File: config.mk
export PLATFORM = asap7
export DESIGN_NAME = dadda_err_monitor
export DESIGN_NICKNAME = d
export VERILOG_FILES = /design/src/rtl/dadda_err_monitor.sv
export SDC_FILE = /design/constraint.sdc
export NUM_CORES = 1
export LEC_CHECK = 0
export BUFFER_PORTS_ARGS = -buffer_cell BUFx4_ASAP7_75t_R
export CAP_MARGIN = 20
export CORE_MARGIN = 1.5
export CORE_UTILIZATION = 25
export CORNER = WC
export DETAILED_ROUTE_END_ITERATION = 8
export PLACE_DENSITY = 0.47
export SYNTH_ARGS = -nofsm -noshare
export SYNTH_HDL_FRONTEND = slang
export SYNTH_SLANG_ARGS = --single-unit
File: constraint.sdc
# times in ps, capacitances in fF
create_clock -name clk -period 3560 [get_ports clk]
set_clock_uncertainty 10 [all_clocks]
set_input_delay 0 -clock clk [delete_from_list [all_inputs] [get_ports clk]]
set_output_delay 0 -clock clk [all_outputs]
set_load 5 [all_outputs]
File: src/rtl/dadda_err_monitor.sv
// Error-statistics monitor for an approximate 8x8 multiplier: accepts (A,B,P) samples,
// accumulates count/error-count/sum|ed|/max|ed|. Optional signed sum via DADDA_ERR_MON_SIGNED_ED_EN.
module dadda_err_monitor #(
  parameter int unsigned N_SAMPLES = 10000
) (
  input  logic        clk,
  input  logic        rst_n,
  input  logic        start,
  input  logic        in_valid,
  output logic        in_ready,
  input  logic [7:0]  A,
  input  logic [7:0]  B,
  input  logic [15:0] P,
  output logic [31:0] sample_count,
  output logic [31:0] err_count,
  output logic [39:0] sum_ed_abs,
`ifdef DADDA_ERR_MON_SIGNED_ED_EN
  output logic [39:0] sum_ed,
`endif
  output logic [15:0] max_ed,
  output logic        busy,
  output logic        done
);

  typedef enum logic [1:0] {
    S_IDLE,
    S_RUN,
    S_DONE
  } state_e;

  localparam logic [31:0] NCNT = 32'(N_SAMPLES);

  state_e      state_q, state_d;
  logic [31:0] acc_cnt_q, acc_cnt_d;
  logic        take;
  logic        accept;

  logic        v1_q;
  logic [7:0]  a1_q, b1_q;
  logic [15:0] p1_q;
  logic        v2_q;
  logic [15:0] ed2_q;
  logic [15:0] exact;
  logic [15:0] ed_d;

  logic [31:0] cnt_q, err_q;
  logic [39:0] sum_q;
  logic [15:0] max_q;

`ifdef DADDA_ERR_MON_SIGNED_ED_EN
  logic [16:0] diff_d, diff2_q;
  logic [39:0] sed_q;
`endif

  always_comb begin
    take     = start && (state_q != S_RUN);
    in_ready = (state_q == S_RUN) && (acc_cnt_q < NCNT);
    accept   = in_valid && in_ready;

    state_d = state_q;
    unique case (state_q)
      S_IDLE:  if (start) state_d = S_RUN;
      // Stage-1 empty with the quota reached means the last sample accumulates on
      // this edge, so done rises together with the final counter values.
      S_RUN:   if ((acc_cnt_q == NCNT) && !v1_q) state_d = S_DONE;
      S_DONE:  if (start) state_d = S_RUN;
      default: state_d = S_IDLE;
    endcase

    acc_cnt_d = acc_cnt_q;
    if (take)        acc_cnt_d = '0;
    else if (accept) acc_cnt_d = acc_cnt_q + 32'd1;
  end

  always_comb begin
    exact = 16'(a1_q) * 16'(b1_q);
    ed_d  = (exact >= p1_q) ? (exact - p1_q) : (p1_q - exact);
`ifdef DADDA_ERR_MON_SIGNED_ED_EN
    diff_d = {1'b0, exact} - {1'b0, p1_q};
`endif
  end

  always_ff @(posedge clk or negedge rst_n) begin
    if (!rst_n) begin
      state_q   <= S_IDLE;
      acc_cnt_q <= '0;
    end else begin
      state_q   <= state_d;
      acc_cnt_q <= acc_cnt_d;
    end
  end

  always_ff @(posedge clk or negedge rst_n) begin
    if (!rst_n) begin
      v1_q  <= 1'b0;
      a1_q  <= '0;
      b1_q  <= '0;
      p1_q  <= '0;
      v2_q  <= 1'b0;
      ed2_q <= '0;
`ifdef DADDA_ERR_MON_SIGNED_ED_EN
      diff2_q <= '0;
`endif
    end else begin
      v1_q <= accept;
      if (accept) begin
        a1_q <= A;
        b1_q <= B;
        p1_q <= P;
      end
      v2_q <= v1_q;
      if (v1_q) begin
        ed2_q <= ed_d;
`ifdef DADDA_ERR_MON_SIGNED_ED_EN
        diff2_q <= diff_d;
`endif
      end
    end
  end

  always_ff @(posedge clk or negedge rst_n) begin
    if (!rst_n) begin
      cnt_q <= '0;
      err_q <= '0;
      sum_q <= '0;
      max_q <= '0;
`ifdef DADDA_ERR_MON_SIGNED_ED_EN
      sed_q <= '0;
`endif
    end else if (take) begin
      cnt_q <= '0;
      err_q <= '0;
      sum_q <= '0;
      max_q <= '0;
`ifdef DADDA_ERR_MON_SIGNED_ED_EN
      sed_q <= '0;
`endif
    end else if (v2_q) begin
      cnt_q <= cnt_q + 32'd1;
      if (ed2_q != '0) err_q <= err_q + 32'd1;
      sum_q <= sum_q + 40'(ed2_q);
      if (ed2_q > max_q) max_q <= ed2_q;
`ifdef DADDA_ERR_MON_SIGNED_ED_EN
      sed_q <= sed_q + {{23{diff2_q[16]}}, diff2_q};
`endif
    end
  end

  assign sample_count = cnt_q;
  assign err_count    = err_q;
  assign sum_ed_abs   = sum_q;
  assign max_ed       = max_q;
`ifdef DADDA_ERR_MON_SIGNED_ED_EN
  assign sum_ed       = sed_q;
`endif
  assign busy         = (state_q == S_RUN);
  assign done         = (state_q == S_DONE);

endmodule

==> impl_metrics.json, run 1 <==
{
  "status": "complete, no violations",
  "crit_start": "b1_q[6]$_DFFE_PN0P_",
  "worst_pin_slew_ps": 255,
  "netlist.top_cell.by_area": "DFFASRHQNx1",
  "clock-sinks": 204,
  "min-delay-path-class": "input port to flop",
  "path_class": "flop to flop",
  "wl_um": 4880,
  "ys_ff_latch": 204,
  "grt_overflow": 0,
  "initial_core_util": 0.254,
  "setup-violations-final": 0,
  "die_h_um": 32.0,
  "reg2reg_setup_slack_ps": 2061,
  "drt-pass1-iter-count": 4,
  "ctsHtreeMaxLevel": 1,
  "yosysTopAreaCellShare": 0.369,
  "end_kind": "flop",
  "coreArea_um2": 827,
  "cts-root-buf": "BUFx8",
  "ys_async_sr_fraction": 1.00,
  "clk_pin_slew_worst_paths_ps": 22,
  "maxCapViolCount": 0,
  "yosysMostFrequentCell": "INVx1",
  "cts_inserted_buffers": 16,
  "row_count": 106,
  "rsz0062_at_grt": "false",
  "hold_violations": 0,
  "syn2layout_area_growth_pct": 21.2,
  "regToRegEndpoint": "ed2_q[4]$_DFFE_PN0P_",
  "period_needed_ps": 1499,
  "dr_total_vias": 15000,
  "diodes": 0,
  "cp.required_ps": 3641,
  "cts_tree": "built",
  "yosysSeqAreaShare": 0.369,
  "r2r_start": "b1_q[6]$_DFFE_PN0P_",
  "dp_hpwl_um": 3710,
  "fp.dieW_um": 32.0,
  "synth_common_cells": "212 x INVx1, 204 x DFFASRHQNx1, 132 x NOR2x1",
  "grt_max_degree": 83,
  "yosysWarnings": 1,
  "synth_cells": 1566,
  "fmax_mhz": 667,
  "tns_ps": 0,
  "arrival_ps": 1580,
  "slew_viol_final": 0,
  "finalCritPeriodShare": 0.421,
  "drt_iter0_drc": 392,
  "gp_congestion": 0.556,
  "drive_gt1_frac": 0.355,
  "detail_route.wl_per_cell_um": 2.14,
  "start_kind": "flop",
  "fin_area_um2": 254,
  "place_area_um2": 236,
  "num_io_pins": 159,
  "holdPathEnd": "acc_cnt_q[1]$_DFFE_PN0P_",
  "maxSlewHeadroom": 0.203,
  "ys_types": 43,
  "reg2reg_depth": 20,
  "grt_pass1_vias": 14100,
  "insertion_delay_ps": 123,
  "grtUsageTotal": 0.0567,
  "port_buffers": 158,
  "antenna_left": 0,
  "clockBufferDepth": 3,
  "crit_path_max_fanout": 13,
  "routed_via_density": 6.57,
  "fillCellCount": 3898,
  "hold_depth": 6,
  "dieArea_um2": 1020,
  "ys.flop_type": "DFFASRHQNx1",
  "grt_pass1_wl_um": 7700,
  "drc": 0,
  "synth_area_um2": 210,
  "synth.area.top_cells": "DFFASRHQNx1 37%, XNOR2x2 6.7%, NOR2x1 5.5%, AND3x1 4.4%, INVx1 4.4%",
  "regArea_um2": 77.3,
  "fin_nets": 2077,
  "hold_start": "in_valid",
  "avgSynthCellArea_um2": 0.134,
  "multi_input_area_um2": 116
}
==> stage by stage <==
step                hold WS, ps  std cells  worst slack (ps)  utilization
finish                     5.36       2277              2061        0.307
detailed placement         17.3       2108              2063        0.286
CTS                        2.30       2277              2060        0.307
global route               4.13       2277              1995        0.307
global placement           16.6       2108              2077        0.286
floorplan                 -38.2       1769              2201            -
==> critical path, cell delays in order (launching register included) <==
cell and delay (ps):
DFFASRHQNx1 160, NOR2x1 61, XNOR2x2 55, XNOR2x2 57, FAx1 64, INVx1 31, FAx1 64, INVx1 29
FAx1 171, OA211x2 101, AO21x1 61, OAI21x1 26, AND4x1 73, NOR2x1 30, OA211x2 63, OR4x1 80
AO221x1 101, NAND2x2 76, AO221x1 74, OA21x2 39, OA31x2 37
==> timing repair <==
item,CTS,global route
endpoints found under the hold margin,136,0
setup buffers,0,0
hold buffers,142,0
==> routing by layer <==
layer	vias up	track usage	routed length, um	part of all wire
M1	5700	-	-	-
M2	8688	0.136	2080	0.43
M3	494	0.115	2390	0.49
M4	83	0.0137	300	0.061
M5	0	0.00933	113	0.023
M6	0	0	0	0
M7	-	0	0	0
==> flip-flops by register name (all words and copies together) (netlist names) <==
name / count
state_q: 2
ed2_q: 16
err_count: 32
b1_q: 8
max_ed: 16
sample_count: 32
sum_ed_abs: 40
acc_cnt_q: 32
v2_q: 1
p1_q: 16
v1_q: 1
a1_q: 8
==> cells by family (layout without fill, tap and decap cells) <==
family	Yosys count	in the layout	share of synthesized area
simple gates	580	580	0.249
flops	204	204	0.369
fa+ha+maj	82	82	0.0649
compound gates	273	273	0.148
other cells	1	204	0.000209
xor+xnor	118	118	0.0905
buf+inv	308	550	0.0783
==> worst max path at each step <==
| stage | endpoint | slack [ps] | cells past startpoint |
|---|---|---|---|
| floorplan | ed2_q[4]$_DFFE_PN0P_ | 2201 | 26 |
| detailed placement | ed2_q[4]$_DFFE_PN0P_ | 2063 | 20 |
| CTS | ed2_q[4]$_DFFE_PN0P_ | 2060 | 20 |
| global route | ed2_q[4]$_DFFE_PN0P_ | 1995 | 20 |
| global placement | ed2_q[4]$_DFFE_PN0P_ | 2077 | 20 |
| finish | ed2_q[4]$_DFFE_PN0P_ | 2061 | 20 |
==> area by class of cell <==
class / count / area share
Clock inverter: 5 / 0.00557
Timing Repair Buffer: 310 / 0.108
Clock buffer: 22 / 0.0230
Multi-Input combinational cell: 1053 / 0.456
Tie cell: 204 / 0.0351
Sequential cell: 204 / 0.305
Tap cell: 266 / 0.0305
Inverter: 213 / 0.0367
==> placed cells by master, fill, tap and decap left out, types with 53 or more instances in the layout <==
master and instances:
NAND2x1 88, AO21x1 85, NOR2x1 132, TIEHIx1 204, AND2x2 80, AND3x1 106
INVx1 212, OR3x1 63, XNOR2x2 87, BUFx2 148, BUFx4 157, DFFASRHQNx1 204
OR2x2 53
Power of run 1 is left out: the tool's default activity adds up to more than one toggle a clock period on the data nets, which glitch-free logic cannot reach.
==> run 2: changes to the inputs <==
--- a/config.mk
+++ b/config.mk
@@ -11,7 +11,7 @@
 export CORE_UTILIZATION = 25
 export CORNER = WC
 export DETAILED_ROUTE_END_ITERATION = 8
-export PLACE_DENSITY = 0.47
+export PLACE_DENSITY = 0.49
 export SYNTH_ARGS = -nofsm -noshare
 export SYNTH_HDL_FRONTEND = slang
 export SYNTH_SLANG_ARGS = --single-unit
==> constraint.sdc (replaced) <==
# times in ps, capacitances in fF
create_clock -name clk -period 1220 [get_ports clk]
set_clock_uncertainty 10 [all_clocks]
set_input_delay 0 -clock clk [delete_from_list [all_inputs] [get_ports clk]]
set_output_delay 0 -clock clk [all_outputs]
set_load 5 [all_outputs]
==> run 2 against run 1 <==
  * The flow now finishes with violations (setup timing)
  * Maximum frequency rose by 16%
  * First-iteration DRC count down 17%
  * Final cell count up 6.5%
  * Via count is 3.2% higher
  * Worst setup slack lost 2100 ps
  * Utilization increased by 1.4 points
  * Sequential share of layout area shrank 1.3 points
  * Wire length increased by 1.7%
  * Critical path depth increased by 4
  * Global-route usage grew 0.061 points
==> impl_metrics.json, run 2 (synthesis results as in run 1) <==
{
  "grt_pass1_wl_um": 7770,
  "port_buffers": 158,
  "row_count": 106,
  "antenna_left": 0,
  "grt_max_degree": 76,
  "drc": 0,
  "rsz0062_at_grt": "true",
  "clock-sinks": 204,
  "die_h_um": 32.0,
  "worst_pin_slew_ps": 217,
  "place_ws_ps": -93.9,
  "grt_overflow": 0,
  "ctsHtreeMaxLevel": 1,
  "finalCritPeriodShare": 1.06,
  "dieArea_um2": 1020,
  "r2r_start": "a1_q[0]$_DFFE_PN0P_",
  "fp.dieW_um": 32.0,
  "period_needed_ps": 1298,
  "cts_tree": "built",
  "wl_um": 4960,
  "setup-violations-final": 15,
  "dp_hpwl_um": 3850,
  "crit_family": "adder cells",
  "layout_commonest_cell": "BUFx2",
  "insertion_delay_ps": 123,
  "fmax_mhz": 771,
  "layout_setup_ws_ps": -77.8,
  "final_cell_mix": "257 x BUFx2, 210 x INVx1, 204 x DFFASRHQNx1, 204 x TIEHIx1, 157 x BUFx4",
  "detail_route.wl_per_cell_um": 2.05,
  "path_class": "flop to flop",
  "fillCellCount": 3993,
  "grt_pass1_vias": 14600,
  "min-delay-path-class": "input port to async pin",
  "status": "complete, but fails checks",
  "drt_iter0_drc": 325,
  "hold_violations": 0,
  "crit_path_max_fanout": 7,
  "clk_pin_slew_worst_paths_ps": 20,
  "gp_congestion": 0.549,
  "end_kind": "flop",
  "slowest_stage": "DFFASRHQNx1",
  "arrival_ps": 1397,
  "cts_inserted_buffers": 16,
  "syn2layout_area_growth_pct": 26.7,
  "cts-root-buf": "BUFx8",
  "crit_buf_inv": 6,
  "cpPeakStageDelay_ps": 109,
  "start_kind": "flop",
  "slew_viol_final": 0,
  "initial_core_util": 0.254,
  "maxSlewHeadroom": 0.323,
  "coreArea_um2": 827,
  "num_io_pins": 159,
  "drt-pass1-iter-count": 4,
  "fin_util": 0.321,
  "violations": "setup timing",
  "cp_cell_sequence": "OR4x1 > INVx2 > FAx1 > XOR2x2 > FAx1 > FAx1 > INVx1 > FAx1 > INVx2 > FAx1 > BUFx3 > XNOR2x2 > XNOR2x2 > XOR2x2 > BUFx3 > AND3x1 > OA211x2 > OR4x1 > AO221x2 > NAND2x2 > BUFx6f > OA21x2 > XNOR2x2 > OA21x2",
  "largest_reg_flops": 40,
  "cp.required_ps": 1319,
  "maxCapViolCount": 0,
  "grtUsageTotal": 0.0573,
  "routed_via_density": 6.37,
  "drive_gt1_frac": 0.403,
  "reg2reg_depth": 24,
  "fin_nets": 2224,
  "crit_path_frequent_cell": "FAx1",
  "clockBufferDepth": 3,
  "regToRegEndpoint": "ed2_q[11]$_DFFE_PN0P_",
  "diodes": 0,
  "reg2reg_setup_slack_ps": -78,
  "dr_total_vias": 15400
}
## run 2: cell type report
cell class,instances,area (um^2),share of cell area
Tap cell,266,7.76,0.0292
Timing Repair Buffer,457,39.4,0.148
Multi-Input combinational cell,1053,116,0.437
Clock inverter,3,0.569,0.00214
Clock buffer,25,6.33,0.0238
Sequential cell,204,77.3,0.291
Inverter,213,9.36,0.0352
Tie cell,204,8.92,0.0336
## run 2: worst max path at each step
stage | start | endpoint | cells past startpoint
4_1_cts | b1_q[3]$_DFFE_PN0P_ | ed2_q[13]$_DFFE_PN0P_ | 23
3_3_place_gp | b1_q[2]$_DFFE_PN0P_ | ed2_q[11]$_DFFE_PN0P_ | 24
5_1_grt | a1_q[0]$_DFFE_PN0P_ | ed2_q[4]$_DFFE_PN0P_ | 23
2_1_floorplan | a1_q[1]$_DFFE_PN0P_ | ed2_q[4]$_DFFE_PN0P_ | 26
3_5_place_dp | b1_q[2]$_DFFE_PN0P_ | ed2_q[11]$_DFFE_PN0P_ | 22
6_report | a1_q[0]$_DFFE_PN0P_ | ed2_q[11]$_DFFE_PN0P_ | 24
## run 2: timing repair
item	4_1_cts	5_1_grt
hold buffers	141	0
setup endpoints to repair	15	15
pin swaps	17	28
hold endpoints to repair	138	0
setup buffers	9	4
## run 2: worst min-delay path, delay by kind of cell
family,cells,cell delay (ps)
buffers and inverters,5,173
## run 2: per-layer routing
| metal | vias up | GRT usage | routed length, um |
|---|---|---|---|
| M7 | - | 0 | 0 |
| M6 | 0 | 0 | 0 |
| M5 | 0 | 0.00867 | 111 |
| M4 | 84 | 0.0147 | 320 |
| M3 | 534 | 0.122 | 2510 |
| M2 | 8830 | 0.132 | 2020 |
| M1 | 5998 | - | - |
## run 2: stage by stage
| step | setup TNS, ps | cells | hold slack (ps) | cell area (um^2) |
|---|---|---|---|---|
| after floorplan | -1067 | 1769 | -38.2 | 219 |
| after global placement | -995 | 2243 | 23.2 | 247 |
| after detailed placement | -1217 | 2243 | 22.7 | 247 |
| after CTS | -905 | 2421 | 1.79 | 265 |
| after global routing | -1610 | 2425 | 5.30 | 266 |
| final | -1034 | 2425 | 6.64 | 266 |
Power of run 2 is left out for the same reason.
==> run 3: changes to the inputs <==
--- a/config.mk
+++ b/config.mk
@@ -11,6 +11,7 @@
 export CORE_UTILIZATION = 25
 export CORNER = WC
 export DETAILED_ROUTE_END_ITERATION = 8
+export HOLD_SLACK_MARGIN = 15.0
 export PLACE_DENSITY = 0.49
 export SYNTH_ARGS = -nofsm -noshare
 export SYNTH_HDL_FRONTEND = slang
==> run 3 against run 2 <==
  * The flow still finishes with violations (setup timing)
  * Utilization increased by 0.26 points
  * Critical path depth did not move
  * Worst hold slack improved by 13 ps
  * Final cell count up 1.2%
  * Cell area increased by 0.80%
  * Worst setup slack got worse by 1.3 ps
  * Flip-flop and latch count unchanged
  * Sequential share of layout area fell by 0.23 points
  * Critical path type unchanged
  * Critical endpoint unchanged
  * Highest routed layer unchanged
==> impl_metrics.json, run 3 (synthesis results as in run 1) <==
{
  "status": "complete, but fails checks",
  "violations": "setup timing",
  "dieArea_um2": 1020,
  "clockBufferDepth": 3,
  "crit_path_max_fanout": 7,
  "fp.dieW_um": 32.0,
  "finalCritPeriodShare": 1.06,
  "grtUsageTotal": 0.0576,
  "cts_tree": "built",
  "wl_m2_um": 2020,
  "hold_violations": 0,
  "arrival_ps": 1399,
  "initial_core_util": 0.254,
  "insertion_delay_ps": 123,
  "layout_setup_ws_ps": -79.1,
  "die_h_um": 32.0,
  "cts-root-buf": "BUFx8",
  "maxCapViolCount": 0,
  "start_kind": "flop",
  "final_cell_mix": "286 x BUFx2, 210 x INVx1, 204 x DFFASRHQNx1, 204 x TIEHIx1, 157 x BUFx4",
  "min-delay-path-class": "input port to flop",
  "reg2reg_setup_slack_ps": -79,
  "period_needed_ps": 1299,
  "dp_cells": 2243,
  "clk_pin_slew_worst_paths_ps": 21,
  "fin_nets": 2253,
  "rsz0062_at_grt": "true",
  "antenna_left": 0,
  "m4WireLength_um": 325,
  "grt_pass1_vias": 14700,
  "fmax_mhz": 770,
  "grt_max_degree": 76,
  "layout.cells.non_filler": 2454,
  "clock-sinks": 204,
  "drive_gt1_frac": 0.411,
  "routed_via_density": 6.32,
  "row_count": 106,
  "largest_reg_flops": 40,
  "port_buffers": 158,
  "drc": 0,
  "cts_inserted_buffers": 16,
  "drt_iter0_drc": 323,
  "drt-pass1-iter-count": 3,
  "wl_um": 4990,
  "maxSlewHeadroom": 0.324,
  "layout_commonest_cell": "BUFx2",
  "ctsHtreeMaxLevel": 1,
  "slew_viol_final": 0,
  "fillCellCount": 3981,
  "grt_overflow": 0,
  "detail_route.wl_per_cell_um": 2.03,
  "fin_area_um2": 268,
  "syn2layout_area_growth_pct": 27.7,
  "num_io_pins": 159,
  "multi_input_area_um2": 116,
  "path_class": "flop to flop",
  "gp_congestion": 0.549,
  "setup-violations-final": 15,
  "routed-wl-m3_um": 2540,
  "worst_pin_slew_ps": 216,
  "place_area_um2": 247,
  "diodes": 0,
  "whs_ps": 19.3,
  "fin_util": 0.324,
  "regArea_um2": 77.3,
  "cp.required_ps": 1319,
  "dp_hpwl_um": 3850,
  "coreArea_um2": 827,
  "end_kind": "flop",
  "dr_total_vias": 15500,
  "grt_pass1_wl_um": 7810
}
-- run 3: path summary, 6_finish.rpt --
kind | to | depth (start not counted) | from
hold reg to reg | acc_cnt_q[31]$_DFFE_PN0P_ | 1 | acc_cnt_q[31]$_DFFE_PN0P_
min in group asynchronous | err_count[17]$_DFFE_PN0P_ | 6 | rst_n
setup reg to reg | ed2_q[11]$_DFFE_PN0P_ | 24 | a1_q[0]$_DFFE_PN0P_
hold / removal | a1_q[1]$_DFFE_PN0P_ | 6 | A[1]
setup / recovery | ed2_q[11]$_DFFE_PN0P_ | 24 | a1_q[0]$_DFFE_PN0P_
max in group asynchronous | acc_cnt_q[14]$_DFFE_PN0P_ | 7 | rst_n
-- run 3: timing repair --
item	CTS	global route
hold buffers	170	0
gates cloned	0	0
hold endpoints to repair	202	0
setup endpoints to repair	15	15
pin swaps	17	28
setup buffers	9	4
-- run 3: per-stage QoR --
step                worst slack (ps)  setup TNS, ps
floorplan                       -101          -1067
global placement               -78.1           -995
detailed placement             -93.9          -1217
CTS                            -69.2           -905
global route                    -116          -1606
finish                         -79.1          -1047
-- run 3: area by class of cell --
| cell class | count | area share |
|---|---|---|
| clock buffers | 25 | 0.0236 |
| clock inverters | 3 | 0.00212 |
| inverters | 213 | 0.0350 |
| multi-input cells | 1053 | 0.433 |
| flip-flops and latches | 204 | 0.289 |
| well taps | 266 | 0.0290 |
| tie cells | 204 | 0.0333 |
| repair buffers | 486 | 0.155 |
-- run 3: metal layers --
metal,up-vias,GRT usage,part of all wire
M3,532,0.123,0.51
M5,0,0.00848,0.021
M4,82,0.0145,0.065
M2,8831,0.132,0.40
M1,6056,-,-
M6,0,0,0
M7,-,0,0
-- run 3: worst max-delay path: stages (launching register included) --
cell	delay, ps
DFFASRHQNx1	109
OR4x1	69
INVx2	18
FAx1	90
XOR2x2	72
FAx1	94
FAx1	47
INVx1	31
FAx1	43
INVx2	28
FAx1	46
BUFx3	41
XNOR2x2	52
XNOR2x2	50
XOR2x2	46
BUFx3	30
AND3x1	22
OA211x2	50
OR4x1	63
AO221x2	75
NAND2x2	39
BUFx6f	37
OA21x2	33
XNOR2x2	51
OA21x2	36
Power of run 3 is left out for the same reason.
